--- src/rtl/carregador_instrucoes_pkg.sv ---
// ============================================================================
// Module : carregador_instrucoes_pkg
// Brief  : Shared widths, frame constants and loader state encoding.
// Rev    : 1.0
// ============================================================================
`default_nettype none

package carregador_instrucoes_pkg;

    localparam int LARGURA_DADO     = 8;
    localparam int LARGURA_END      = 8;
    localparam int LARGURA_CONTAGEM = LARGURA_END + 1;

    // A TAMANHO field of zero stands for a full 256-word frame.
    localparam logic [LARGURA_DADO-1:0]     TAMANHO_CODIGO_MAXIMO = 8'h00;
    localparam logic [LARGURA_CONTAGEM-1:0] TAMANHO_MAXIMO        = 9'd256;
    localparam logic [LARGURA_DADO-1:0]     SOMA_VALIDA           = 8'h00;

    typedef enum logic [2:0] {
        OCIOSO   = 3'd0,
        ENDERECO = 3'd1,
        TAMANHO  = 3'd2,
        DADOS    = 3'd3,
        CHECKSUM = 3'd4
    } estado_t;

endpackage

`default_nettype wire

--- src/rtl/carregador_instrucoes_contador_timeout.sv ---
// ============================================================================
// Module : contador_timeout
// Brief  : Inter-byte idle counter with clear, enable and expiry flag.
// Rev    : 1.0
// ============================================================================
`default_nettype none

module contador_timeout #(
    parameter int TIMEOUT_CICLOS = 1024
) (
    input  logic clk,
    input  logic rst_n,
    input  logic limpar_i,
    input  logic habilitar_i,
    output logic expirou_o
);

    localparam int                 LARGURA = $clog2(TIMEOUT_CICLOS);
    localparam logic [LARGURA-1:0] LIMITE  = LARGURA'(TIMEOUT_CICLOS - 1);

    logic [LARGURA-1:0] contagem_q;
    logic [LARGURA-1:0] contagem_d;

    assign expirou_o = (contagem_q == LIMITE);

    always_comb begin
        contagem_d = contagem_q;
        if (limpar_i) begin
            contagem_d = '0;
        end else if (habilitar_i && !expirou_o) begin
            contagem_d = contagem_q + LARGURA'(1);
        end
    end

    always_ff @(posedge clk or negedge rst_n) begin
        if (!rst_n) begin
            contagem_q <= '0;
        end else begin
            contagem_q <= contagem_d;
        end
    end

endmodule

`default_nettype wire

--- src/rtl/carregador_instrucoes.sv ---
// ============================================================================
// Module : carregador_instrucoes
// Brief  : Framed byte-stream loader for the 256x8 instruction memory write port.
// Rev    : 1.0
// ============================================================================
`default_nettype none

module carregador_instrucoes
    import carregador_instrucoes_pkg::*;
#(
    parameter int TIMEOUT_CICLOS = 1024
) (
    input  logic                    clk,
    input  logic                    rst_n,
    input  logic                    inicio_i,
    input  logic [LARGURA_DADO-1:0] byte_entrada_i,
    input  logic                    byte_valido_i,
    output logic                    byte_aceito_o,
    output logic                    wr_enable_o,
    output logic [LARGURA_END-1:0]  wr_endereco_o,
    output logic [LARGURA_DADO-1:0] wr_dado_o,
    output logic                    cpu_parado_o,
    output logic                    ocupado_o,
    output logic                    concluido_o,
    output logic                    erro_checksum_o,
    output logic                    erro_timeout_o
);

    estado_t                     estado_q, estado_d;
    logic [LARGURA_END-1:0]      ponteiro_q, ponteiro_d;
    logic [LARGURA_CONTAGEM-1:0] contagem_q, contagem_d;
    logic [LARGURA_DADO-1:0]     soma_q, soma_d;
    logic                        wr_enable_q, wr_enable_d;
    logic [LARGURA_END-1:0]      wr_endereco_q, wr_endereco_d;
    logic [LARGURA_DADO-1:0]     wr_dado_q, wr_dado_d;
    logic                        concluido_q, concluido_d;
    logic                        erro_checksum_q, erro_checksum_d;
    logic                        erro_timeout_q, erro_timeout_d;

    logic                        w_recebendo;
    logic                        w_transferencia;
    logic [LARGURA_DADO-1:0]     w_soma_mais_byte;
    logic                        w_limpar_timeout;
    logic                        w_expirou;

    // Every non-idle state is a receiving state, so readiness is a pure state decode.
    assign w_recebendo      = (estado_q != OCIOSO);
    assign w_transferencia  = w_recebendo && byte_valido_i;
    assign w_soma_mais_byte = soma_q + byte_entrada_i;

    assign byte_aceito_o   = w_recebendo;
    assign cpu_parado_o    = w_recebendo;
    assign ocupado_o       = w_recebendo;
    assign wr_enable_o     = wr_enable_q;
    assign wr_endereco_o   = wr_endereco_q;
    assign wr_dado_o       = wr_dado_q;
    assign concluido_o     = concluido_q;
    assign erro_checksum_o = erro_checksum_q;
    assign erro_timeout_o  = erro_timeout_q;

    contador_timeout #(
        .TIMEOUT_CICLOS (TIMEOUT_CICLOS)
    ) u_contador_timeout (
        .clk         (clk),
        .rst_n       (rst_n),
        .limpar_i    (w_limpar_timeout),
        .habilitar_i (w_recebendo),
        .expirou_o   (w_expirou)
    );

    always_comb begin
        estado_d         = estado_q;
        ponteiro_d       = ponteiro_q;
        contagem_d       = contagem_q;
        soma_d           = soma_q;
        wr_enable_d      = 1'b0;
        wr_endereco_d    = wr_endereco_q;
        wr_dado_d        = wr_dado_q;
        concluido_d      = 1'b0;
        erro_checksum_d  = erro_checksum_q;
        erro_timeout_d   = erro_timeout_q;
        w_limpar_timeout = 1'b0;

        if (estado_q == OCIOSO) begin
            if (inicio_i) begin
                estado_d         = ENDERECO;
                erro_checksum_d  = 1'b0;
                erro_timeout_d   = 1'b0;
                soma_d           = '0;
                w_limpar_timeout = 1'b1;
            end
        end else if (w_transferencia) begin
            // A byte arriving on the expiry cycle still counts; it beats the timeout.
            w_limpar_timeout = 1'b1;
            soma_d           = w_soma_mais_byte;
            case (estado_q)
                ENDERECO: begin
                    ponteiro_d = byte_entrada_i;
                    soma_d     = byte_entrada_i;
                    estado_d   = TAMANHO;
                end
                TAMANHO: begin
                    contagem_d = (byte_entrada_i == TAMANHO_CODIGO_MAXIMO) ?
                                 TAMANHO_MAXIMO : {1'b0, byte_entrada_i};
                    estado_d   = DADOS;
                end
                DADOS: begin
                    wr_enable_d   = 1'b1;
                    wr_endereco_d = ponteiro_q;
                    wr_dado_d     = byte_entrada_i;
                    ponteiro_d    = ponteiro_q + LARGURA_END'(1);
                    contagem_d    = contagem_q - LARGURA_CONTAGEM'(1);
                    if (contagem_q == LARGURA_CONTAGEM'(1)) begin
                        estado_d = CHECKSUM;
                    end
                end
                CHECKSUM: begin
                    if (w_soma_mais_byte == SOMA_VALIDA) begin
                        concluido_d = 1'b1;
                    end else begin
                        erro_checksum_d = 1'b1;
                    end
                    estado_d = OCIOSO;
                end
                default: begin
                    estado_d = OCIOSO;
                end
            endcase
        end else if (w_expirou) begin
            erro_timeout_d = 1'b1;
            estado_d       = OCIOSO;
        end
    end

    always_ff @(posedge clk or negedge rst_n) begin
        if (!rst_n) begin
            estado_q        <= OCIOSO;
            ponteiro_q      <= '0;
            contagem_q      <= '0;
            soma_q          <= '0;
            wr_enable_q     <= 1'b0;
            wr_endereco_q   <= '0;
            wr_dado_q       <= '0;
            concluido_q     <= 1'b0;
            erro_checksum_q <= 1'b0;
            erro_timeout_q  <= 1'b0;
        end else begin
            estado_q        <= estado_d;
            ponteiro_q      <= ponteiro_d;
            contagem_q      <= contagem_d;
            soma_q          <= soma_d;
            wr_enable_q     <= wr_enable_d;
            wr_endereco_q   <= wr_endereco_d;
            wr_dado_q       <= wr_dado_d;
            concluido_q     <= concluido_d;
            erro_checksum_q <= erro_checksum_d;
            erro_timeout_q  <= erro_timeout_d;
        end
    end

endmodule

`default_nettype wire

--- config.mk ---
export PLATFORM = ihp-sg13g2
export DESIGN_NAME = carregador_instrucoes
export DESIGN_NICKNAME = d
export VERILOG_FILES = /design/src/rtl/carregador_instrucoes_pkg.sv /design/src/rtl/carregador_instrucoes_contador_timeout.sv /design/src/rtl/carregador_instrucoes.sv
export SDC_FILE = /design/constraint.sdc
export NUM_CORES = 1
export LEC_CHECK = 0
export BUFFER_PORTS_ARGS = -buffer_cell sg13g2_buf_2
export CAP_MARGIN = 20
export CORE_MARGIN = 25
export CORE_UTILIZATION = 54
export CTS_BUF_LIST = sg13g2_buf_4 sg13g2_buf_8 sg13g2_buf_16
export CTS_CLUSTER_SIZE = 8
export DETAILED_ROUTE_END_ITERATION = 10
export PLACE_DENSITY = 0.78
export SYNTH_ARGS = -nofsm -noshare
export SYNTH_HDL_FRONTEND = slang
export SYNTH_HIERARCHICAL = 1
export SYNTH_SLANG_ARGS = --single-unit
--- constraint.sdc ---
create_clock -name clk -period 1.4 [get_ports clk]
set_clock_uncertainty 0.15 [all_clocks]
set_input_delay 0.21 -clock clk [delete_from_list [all_inputs] [get_ports clk]]
set_output_delay 0.21 -clock clk [all_outputs]
set_load 0.005 [all_outputs]
==> results of run 1 <==
[kinds of logic after synthesis]
logic type,count (synthesis),share of synthesized area
AO/OA/AOI/OAI,113,0.181
buffers and inverters,52,0.0632
flip-flops,58,0.450
XOR/XNOR,10,0.0230
multiplexers,22,0.0635
AND/OR/NAND/NOR,158,0.220
[critical path, delay by kind of cell (launching register included)]
| kind | cells | cell delay [ns] |
|---|---|---|
| compound gates | 4 | 0.57 |
| xor+xnor | 1 | 0.12 |
| buf+inv | 1 | 0.11 |
| flops | 1 | 0.19 |
| mux | 1 | 0.20 |
| simple gates | 1 | 0.06 |
[stage by stage]
stage               instance area, um^2  hold WS [ns]  power (mW)  setup TNS [ns]  cells
floorplan                          6320         0.122        4.74         -0.0408    413
global placement                   6930         0.138        5.45          -0.530    496
detailed placement                 6930         0.151        5.57          -0.854    496
CTS                                7990       0.00186        8.20         -0.0235    534
global route                       8170       0.00783        8.83           -1.45    542
finish                             8170        0.0112        8.41          -0.541    542
[metal layers]
layer / share of wire / vias to the layer above / wire [um]
Metal1: - / 1766 / -
Metal2: 0.54 / 1676 / 7500
Metal3: 0.40 / 183 / 5620
Metal4: 0.062 / 6 / 863
Metal5: 0.0014 / - / 20
[repair_timing]
action	CTS	global route
hold endpoints to repair	25	0
pin swaps	16	12
endpoints found under the setup margin	10	33
hold buffers	7	0
resized for setup	17	31
setup buffers	8	8
[synth_stat cells (all sizes together)]
cell	count	area [um^2]
mux2	22	401
o21ai	40	363
a21o	13	165
nand3b	2	25.4
nor2	34	247
or2	4	38.1
dfrbpq	58	2840
nor3	21	191
a21oi	38	345
a22oi	14	152
xor2	3	43.5
nand2	33	240
and4	5	74.4
and3	3	38.1
inv	28	152
xnor2	7	102
and2	14	127
nand4	6	65.3
a221oi	8	116
nand2b	6	54.4
nor4	8	87.1
nor2b	2	18.1
nand3	20	181
buf	24	247
[final cells by class]
type / instances / area, um^2 / share of cell area
repair buffers: 130 / 1190 / 0.145
clock inverters: 6 / 32.7 / 0.00400
multi-input cells: 303 / 3180 / 0.390
clock buffers: 17 / 740 / 0.0906
flip-flops and latches: 58 / 2860 / 0.350
inverters: 28 / 167 / 0.0204
[registers in the layout, summed over array words and instances, names as in the netlist]
signal	count
u_contador_timeout/contagem_q	10
contagem_q	9
ponteiro_q	8
soma_q	8
wr_dado_o	8
wr_endereco_o	8
estado_q	3
concluido_o	1
erro_checksum_o	1
erro_timeout_o	1
wr_enable_o	1
[worst paths after layout]
kind                       cells past startpoint                           end                      start  slack [ns]
max                                            8         soma_q[4]$_DFFE_PN0P_      soma_q[0]$_DFFE_PN0P_       -0.14
min                                            3      wr_dado_o[2]$_DFFE_PN0P_          byte_entrada_i[2]        0.01
max reg2reg                                    8         soma_q[4]$_DFFE_PN0P_      soma_q[0]$_DFFE_PN0P_       -0.14
min reg2reg                                    2     contagem_q[5]$_DFFE_PN0P_  contagem_q[5]$_DFFE_PN0P_        0.16
max in group asynchronous                      4  wr_endereco_o[5]$_DFFE_PN0P_                      rst_n        0.55
min in group asynchronous                      2      wr_dado_o[0]$_DFFE_PN0P_                      rst_n        0.15
[power groups by stage]
stage / combinational (mW) / sequential, mW / clock, mW
2_1_floorplan: 1.36 / 3.38 / 0
3_3_place_gp: 2.03 / 3.43 / 0
3_5_place_dp: 2.12 / 3.45 / 0
4_1_cts: 2.36 / 3.43 / 2.41
5_1_grt: 2.83 / 3.51 / 2.49
6_report: 2.57 / 3.45 / 2.39
==> run metrics, run 1 <==
total grt overflow 0; Util after Layout 0.718; routed via count 3631; # fillers 512; I/O pin total 35; total leakage power 264 nW; CTS Buf Count 17; final worst slack -0.137 ns; CTS max path bufs 2; global-route wire length before repair 22200 um; max-fanout violation count 1; post-synthesis sequential area ratio 0.450; Mapped Nets 425; Synth Register Bits 58; CTS sink cnt 58; port bufs 34; Post-Syn Area per Cell 15.3 um^2; grt Metal2 use 0.214; DR vias/cell 6.70; Final Hold Fails 0; RD Place Congestion 0.516; TritonCTS clock tree built; worst vdd ir 13.1 mV; synth warn 4; crit path DAT 1.72 ns; RSZ-0062 raised after global routing yes; Avg WL per Cell 25.8 um; max frequency 651 MHz; CP required 1.58 ns; largest net degree at the start of global routing 17; Root Buffer buf_4; Rows 28; DP Worst Slack -0.191 ns; most frequent CP cell o21ai_1; most common cell after layout, fill and taps aside buf_1; Final Net Count 550; CTS clk-pin slew, worst paths 0.03 ns; Crit Path Class reg -> reg; initial antenna violation count 0; Well Taps 0; max-cap violation count 0; # diodes 0; pwr dens 1030 nW/um^2; area delta synth->final 29.4%; Metal3 Track Usage GR 0.110; slew margin rel. 0.868; # setup viols final 8; Final Cycle Share 1.10; post-route antenna net violation count 0; GRT Total Usage 0.0781; initial detailed-routing violation count 401; Worst setup SP type register; Worst Path Max Fanout 4; clock latency on the worst-skew pair 0.46 ns; Starting Density 0.555; most frequent cells in the layout buf_1 (70), dfrbpq_1 (49), buf_2 (46); drt drc 0; status finished with violations; fraction of layout cells with a size suffix above 1 0.194; Cell Area, Synth 6310 um^2; power share of the sequential group 0.410; Mapped Cells 413; routing usage on Metal4 0.00167; busiest grt layer Metal2; drt pass-1 iters 5; crit-path max cell delay 0.21 ns; core area 11400 um^2; clock share of power 0.284; dpl hpwl 10100 um; vias in the first global route 3431; Min-Delay Path Class in -> reg; sw frac 0.276; Setup crit end kind register; ordered cell list for the critical path a21o_1 -> a221oi_1 -> o21ai_1 -> buf_2 -> nand2_2 -> xnor2_1 -> mux2_1 -> o21ai_1; logic gate share of total power 0.306; Crit-path slowest cell a221oi_1; H-tree depth 4; Total Wirelength 14000 um; final slew viol count 0; Int Power 6.09 mW; die area 25000 um^2; die height 158 um; die width 158 um; fin crit period 1.54 ns; actual slew at the worst max-slew pin 0.330 ns; Sw Pwr 2.32 mW; failing checks max-fanout violations, negative setup slack; Yosys cell types 30
Power figures use the tool's default switching activity.
==> run 2, diff against run 1 <==
--- a/config.mk
+++ b/config.mk
@@ -13,6 +13,8 @@
 export CTS_CLUSTER_SIZE = 8
 export DETAILED_ROUTE_END_ITERATION = 10
 export PLACE_DENSITY = 0.78
+export SKIP_CTS_REPAIR_TIMING = 1
+export SKIP_LAST_GASP = 1
 export SYNTH_ARGS = -nofsm -noshare
 export SYNTH_HDL_FRONTEND = slang
 export SYNTH_HIERARCHICAL = 1
==> constraint.sdc (replaced) <==
create_clock -name clk -period 1.4 [get_ports clk]
set_clock_uncertainty 0.15 [all_clocks]
set_input_delay 0.21 -clock clk [delete_from_list [all_inputs] [get_ports clk]]
set_output_delay 0.21 -clock clk [all_outputs]
set_load 0.01 [all_outputs]
==> run 2 against run 1 <==
Effect of this change: the flow still finishes with violations (max-fanout violations, negative setup slack); worst setup slack gained 0.039 ns; critical path type unchanged; hold slack gained 0.0030 ns; sequential share of layout area grew 0.45 points; largest cell class unchanged; cell area shrank 1.6%.
==> run metrics, run 2 (synthesis gave the netlist of run 1 again) <==
total leakage power 271 nW (+2.6%); max-fanout violation count 1 (unchanged); # setup viols final 5 (-3); CTS sink cnt 58 (unchanged); Min-Delay Path Class in -> reg; power share of the sequential group 0.415 (+0.005); sw frac 0.275 (-0.00125); global-route wire length before repair 20700 um (-6.4%); failing checks max-fanout violations, negative setup slack; Rows 28 (unchanged); Root Buffer buf_4; most common cell after layout, fill and taps aside buf_1; RSZ-0062 raised after global routing yes; vias in the first global route 3333 (-2.9%); final worst slack -0.0981 ns (+0.0388 ns); Worst setup SP type register; Avg WL per Cell 24.6 um (-4.7%); Total Wirelength 13200 um (-5.7%); buffer and inverter count on the worst path 0 (-1); fin crit period 1.50 ns (-0.0388 ns); Metal4 Wirelength 791 um (-8.3%); CP delay by family, top compound AO/OA/AOI/OAI gates; die width 158 um (unchanged); Metal2 wire length 6810 um (-9.2%); Final Net Count 544 (-1.1%); CTS clk-pin slew, worst paths 0.03 ns (about the same); clock latency on the worst-skew pair 0.45 ns (about the same); final slew viol count 0 (unchanged); setup total negative slack -0.292 ns (+0.249 ns); # diodes 0 (unchanged); pwr dens 1030 nW/um^2 (+0.23%); final non-filler cell total 536 (-1.1%); worst vdd ir 9.59 mV (-27%); most frequent cells in the layout buf_1 (69), dfrbpq_1 (54), buf_2 (44); Crit Path Class reg -> reg; die height 158 um (unchanged); Crit-path slowest cell a221oi_1; core area 11400 um^2 (unchanged); initial detailed-routing violation count 276 (-31%); routed via count 3447 (-5.1%); max reg flops 10 (unchanged); Worst Path Max Fanout 3 (-1); slew margin rel. 0.870 (+0.00160); RD Place Congestion 0.498 (-3.5%); Metal3 Routed Length 5600 um (-0.30%); drt pass-1 iters 4 (-1); DR vias/cell 6.43 (-4.0%); port bufs 34 (unchanged); max-cap violation count 0 (unchanged); largest net degree at the start of global routing 17 (unchanged); die area 25000 um^2 (unchanged); TritonCTS clock tree built; Setup crit end kind register; crit-path max cell delay 0.20 ns (about the same); max frequency 668 MHz (+2.6%); Largest regs u_contador_timeout/contagem_q (10), contagem_q (9); total grt overflow 0 (unchanged); crit path DAT 1.66 ns (-0.06 ns); Int Power 6.02 mW (-1.2%); drt drc 0 (unchanged); Starting Density 0.555 (unchanged); logic gate share of total power 0.298 (-0.008); CTS max path bufs 2 (unchanged); dpl hpwl 9830 um (-3.1%); area delta synth->final 27.3%; post-route antenna net violation count 0 (unchanged); Final Hold Fails 0 (unchanged); initial antenna violation count 0 (unchanged); Final Cycle Share 1.07 (-0.0277); most flop-heavy register u_contador_timeout/contagem_q; ordered cell list for the critical path a21o_1 -> a221oi_1 -> o21ai_1 -> nand3_1 -> and4_1 -> nand4_1 -> a221oi_1; CP required 1.56 ns (-0.02 ns); fraction of layout cells with a size suffix above 1 0.164 (-0.0295); clock share of power 0.287 (+0.003); H-tree depth 4 (unchanged); actual slew at the worst max-slew pin 0.326 ns (-0.00401 ns); status finished with violations; GRT Total Usage 0.0738 (-0.00438); Sw Pwr 2.28 mW (-1.8%); most frequent CP cell a221oi_1; placed insts 494 (-0.40%); CTS Buf Count 17 (unchanged); Well Taps 0 (unchanged); I/O pin total 35 (unchanged); DR top layer Metal5
[run 2: worst paths after layout]
| kind | slack, ns | startpoint | depth (start not counted) | endpoint |
|---|---|---|---|---|
| max in group asynchronous | 0.53 | rst_n | 4 | u_contador_timeout/contagem_q[7]$_DFFE_PN0P_ |
| hold / removal | 0.01 | byte_entrada_i[3] | 3 | wr_dado_o[3]$_DFFE_PN0P_ |
| setup / recovery | -0.1 | soma_q[1]$_DFFE_PN0P_ | 7 | erro_checksum_o$_DFFE_PN0P_ |
| min in group asynchronous | 0.20 | rst_n | 2 | wr_dado_o[2]$_DFFE_PN0P_ |
| hold reg to reg | 0.16 | contagem_q[8]$_DFFE_PN0P_ | 2 | contagem_q[8]$_DFFE_PN0P_ |
| setup reg to reg | -0.1 | soma_q[1]$_DFFE_PN0P_ | 7 | erro_checksum_o$_DFFE_PN0P_ |
[run 2: worst reg2reg max path: stages, from the launching register on]
cell      delay, ns
dfrbpq_2       0.19
a21o_1         0.12
a221oi_1       0.20
o21ai_1        0.18
nand3_1        0.06
and4_1         0.16
nand4_1        0.13
a221oi_1       0.15
[run 2: through the flow]
stage / setup slack, ns / instance area, um^2 / total power [mW] / hold WS (ns) / utilization
after global placement: -0.113 / 6950 / 5.53 / 0.141 / 0.611
after CTS: -0.0982 / 7720 / 8.05 / -0.173 / 0.679
after global routing: -0.214 / 8040 / 8.76 / 0.000265 / 0.706
after detailed placement: -0.182 / 6950 / 5.63 / 0.150 / 0.611
after floorplan: 0.0113 / 6350 / 4.81 / 0.122 / -
final: -0.0981 / 8040 / 8.30 / 0.0142 / 0.706
[run 2: metal layers]
metal   global-route usage  vias up
Metal5                   0        -
Metal4             0.00316        2
Metal3               0.111      153
Metal2               0.191     1539
Metal1                   -     1753
[run 2: area by class of cell]
type	instances	area, um^2
Fill cell	517	3340
Multi-Input combinational cell	303	3150
Sequential cell	58	2850
Timing Repair Buffer	124	1110
Clock buffer	17	740
Inverter	28	156
Clock inverter	6	32.7
[run 2: power groups by stage]
stage	logic (mW)	clock network, mW	registers, mW
6_report	2.47	2.38	3.45
5_1_grt	2.73	2.51	3.52
4_1_cts	2.20	2.42	3.43
3_5_place_dp	2.18	0	3.45
3_3_place_gp	2.10	0	3.42
2_1_floorplan	1.38	0	3.43
==> run 3, diff against run 2 <==
--- a/config.mk
+++ b/config.mk
@@ -8,11 +8,11 @@
 export BUFFER_PORTS_ARGS = -buffer_cell sg13g2_buf_2
 export CAP_MARGIN = 20
 export CORE_MARGIN = 25
-export CORE_UTILIZATION = 54
+export CORE_UTILIZATION = 60
 export CTS_BUF_LIST = sg13g2_buf_4 sg13g2_buf_8 sg13g2_buf_16
 export CTS_CLUSTER_SIZE = 8
 export DETAILED_ROUTE_END_ITERATION = 10
-export PLACE_DENSITY = 0.78
+export PLACE_DENSITY = 0.82
 export SKIP_CTS_REPAIR_TIMING = 1
 export SKIP_LAST_GASP = 1
 export SYNTH_ARGS = -nofsm -noshare
==> constraint.sdc (replaced) <==
create_clock -name clk -period 1.6 [get_ports clk]
set_clock_uncertainty 0.15 [all_clocks]
set_input_delay 0.24 -clock clk [delete_from_list [all_inputs] [get_ports clk]]
set_output_delay 0.24 -clock clk [all_outputs]
set_load 0.01 [all_outputs]
==> run 3 against run 2 <==
Effect of this change: the flow finishes with violations (negative hold slack, max-fanout violations); power down 16%; combinational power down 27%; via count down 4.2%; hold slack worse by 0.046 ns; critical path type is now reg -> out; highest routed layer is now Metal4.
==> run metrics, run 3 (synthesis gave the netlist of run 1 again) <==
status finished with violations; failing checks negative hold slack, max-fanout violations; core area 10000 um^2 (-12%); Root Buffer buf_4; Worst setup SP type register; port bufs 34 (unchanged); clock latency on the worst-skew pair 0.46 ns (about the same); GRT Total Usage 0.0739 (+0.000152); actual slew at the worst max-slew pin 0.330 ns (+0.00347 ns); global-route wire length before repair 20100 um (-3.1%); dpl hpwl 9420 um (-4.1%); CTS max path bufs 2 (unchanged); largest net degree at the start of global routing 17 (unchanged); total leakage power 204 nW (-24%); Final Net Count 506 (-7.0%); Setup crit end kind output pin; Placed Area 6720 um^2 (-3.3%); CP required 1.21 ns (-0.35 ns); final non-filler cell total 498 (-7.1%); final non-filler cell area 7610 um^2 (-5.4%); Worst setup startpoint estado_q[1]$_DFFE_PN0P_; Rows 26 (-7.1%); H-tree depth 4 (unchanged); initial antenna violation count 0 (unchanged); initial detailed-routing violation count 344 (+25%); most flop-heavy register u_contador_timeout/contagem_q; Well Taps 0 (unchanged); CTS sink cnt 58 (unchanged); Final Hold Fails 1 (+1); I/O pin total 35 (unchanged); routed via count 3303 (-4.2%); area used by multi-input combinational logic 3090 um^2 (-2.0%); Total Power 6.93 mW (-16%); Starting Density 0.631 (+0.0765); Critical R2R Launch soma_q[0]$_DFFE_PN0P_; # fillers 433 (-16%); Min-Delay Path Class in -> reg; # diodes 0 (unchanged); final worst hold slack -0.0316 ns (-0.0458 ns); RD Place Congestion 0.523 (+5.1%); die height 153 um (-3.5%); die area 23300 um^2 (-6.9%); total grt overflow 0 (unchanged); Worst Path Max Fanout 7 (+4); Crit Path Class reg -> out; most common cell after layout, fill and taps aside dfrbpq_1; most frequent cells in the layout dfrbpq_1 (57), buf_1 (42), o21ai_1 (40); area delta synth->final 20.5%; max frequency 662 MHz; drt pass-1 iters 5 (+1); worst vdd ir 10.0 mV (+4.5%); Metal3 Routed Length 5460 um (-2.5%); fraction of layout cells with a size suffix above 1 0.127 (-0.0377); vias in the first global route 3189 (-4.3%); final slew viol count 0 (unchanged); post-route antenna net violation count 0 (unchanged); max-cap violation count 0 (unchanged); fin crit period 1.51 ns; drt drc 0 (unchanged); Final Cycle Share 0.944; die width 153 um (-3.5%); Metal4 Wirelength 572 um (-28%); pwr dens 911 nW/um^2 (-12%); Metal2 wire length 6530 um (-4.0%); placed insts 469 (-5.1%); Largest regs u_contador_timeout/contagem_q (10), contagem_q (9); crit path DAT 1.12 ns (-0.54 ns); slew margin rel. 0.869 (-0.00138); DR vias/cell 6.63 (+3.1%); Avg WL per Cell 25.2 um (+2.4%); Total Wirelength 12600 um (-4.8%); TritonCTS clock tree built; max-fanout violation count 1 (unchanged); register area 2840 um^2 (-0.19%); Util after Layout 0.761 (+0.0540); CTS clk-pin slew, worst paths 0.03 ns (about the same); CTS Buf Count 17 (unchanged); # setup viols final 0 (-5); Worst Hold Launch byte_entrada_i[0]; max reg flops 10 (unchanged)
[run 3: where the power goes]
part	internal [mW]	switching (mW)
Combinational	0.799	1.01
Sequential	2.71	0.332
Clock	1.54	0.533
Total	5.05	1.88
[run 3: through the flow]
stage | setup slack, ns | setup TNS, ns
after global placement | 0.0224 | 0
after CTS | -0.0628 | -0.186
after global routing | -0.00179 | -0.00179
after floorplan | 0.0984 | 0
after detailed placement | -0.00848 | -0.00966
final | 0.0901 | 0
[run 3: per-layer routing]
metal | GRT usage | part of all wire
Metal2 | 0.187 | 0.52
Metal3 | 0.116 | 0.43
Metal4 | 0.000577 | 0.046
Metal5 | 0 | 0
[run 3: final timing paths]
kind / end / depth (start not counted) / slack, ns
hold reg to reg: contagem_q[4]$_DFFE_PN0P_ / 2 / 0.15
max in group asynchronous: contagem_q[5]$_DFFE_PN0P_ / 4 / 0.64
setup / recovery: ocupado_o / 4 / 0.09
min in group asynchronous: estado_q[1]$_DFFE_PN0P_ / 2 / 0.27
setup reg to reg: soma_q[7]$_DFFE_PN0P_ / 9 / 0.10
hold / removal: soma_q[0]$_DFFE_PN0P_ / 4 / -0.03
[run 3: cell type report]
class / count / area share
multi-input cells: 303 / 0.406
flip-flops and latches: 58 / 0.374
repair buffers: 86 / 0.0980
clock buffers: 17 / 0.0973
inverters: 28 / 0.0200
clock inverters: 6 / 0.00429
[run 3: worst max-delay path: stages (launching register included)]
cell	delay (ns)
dfrbpq_1	0.24
nor3_2	0.12
inv_1	0.10
buf_2	0.12
buf_2	0.10
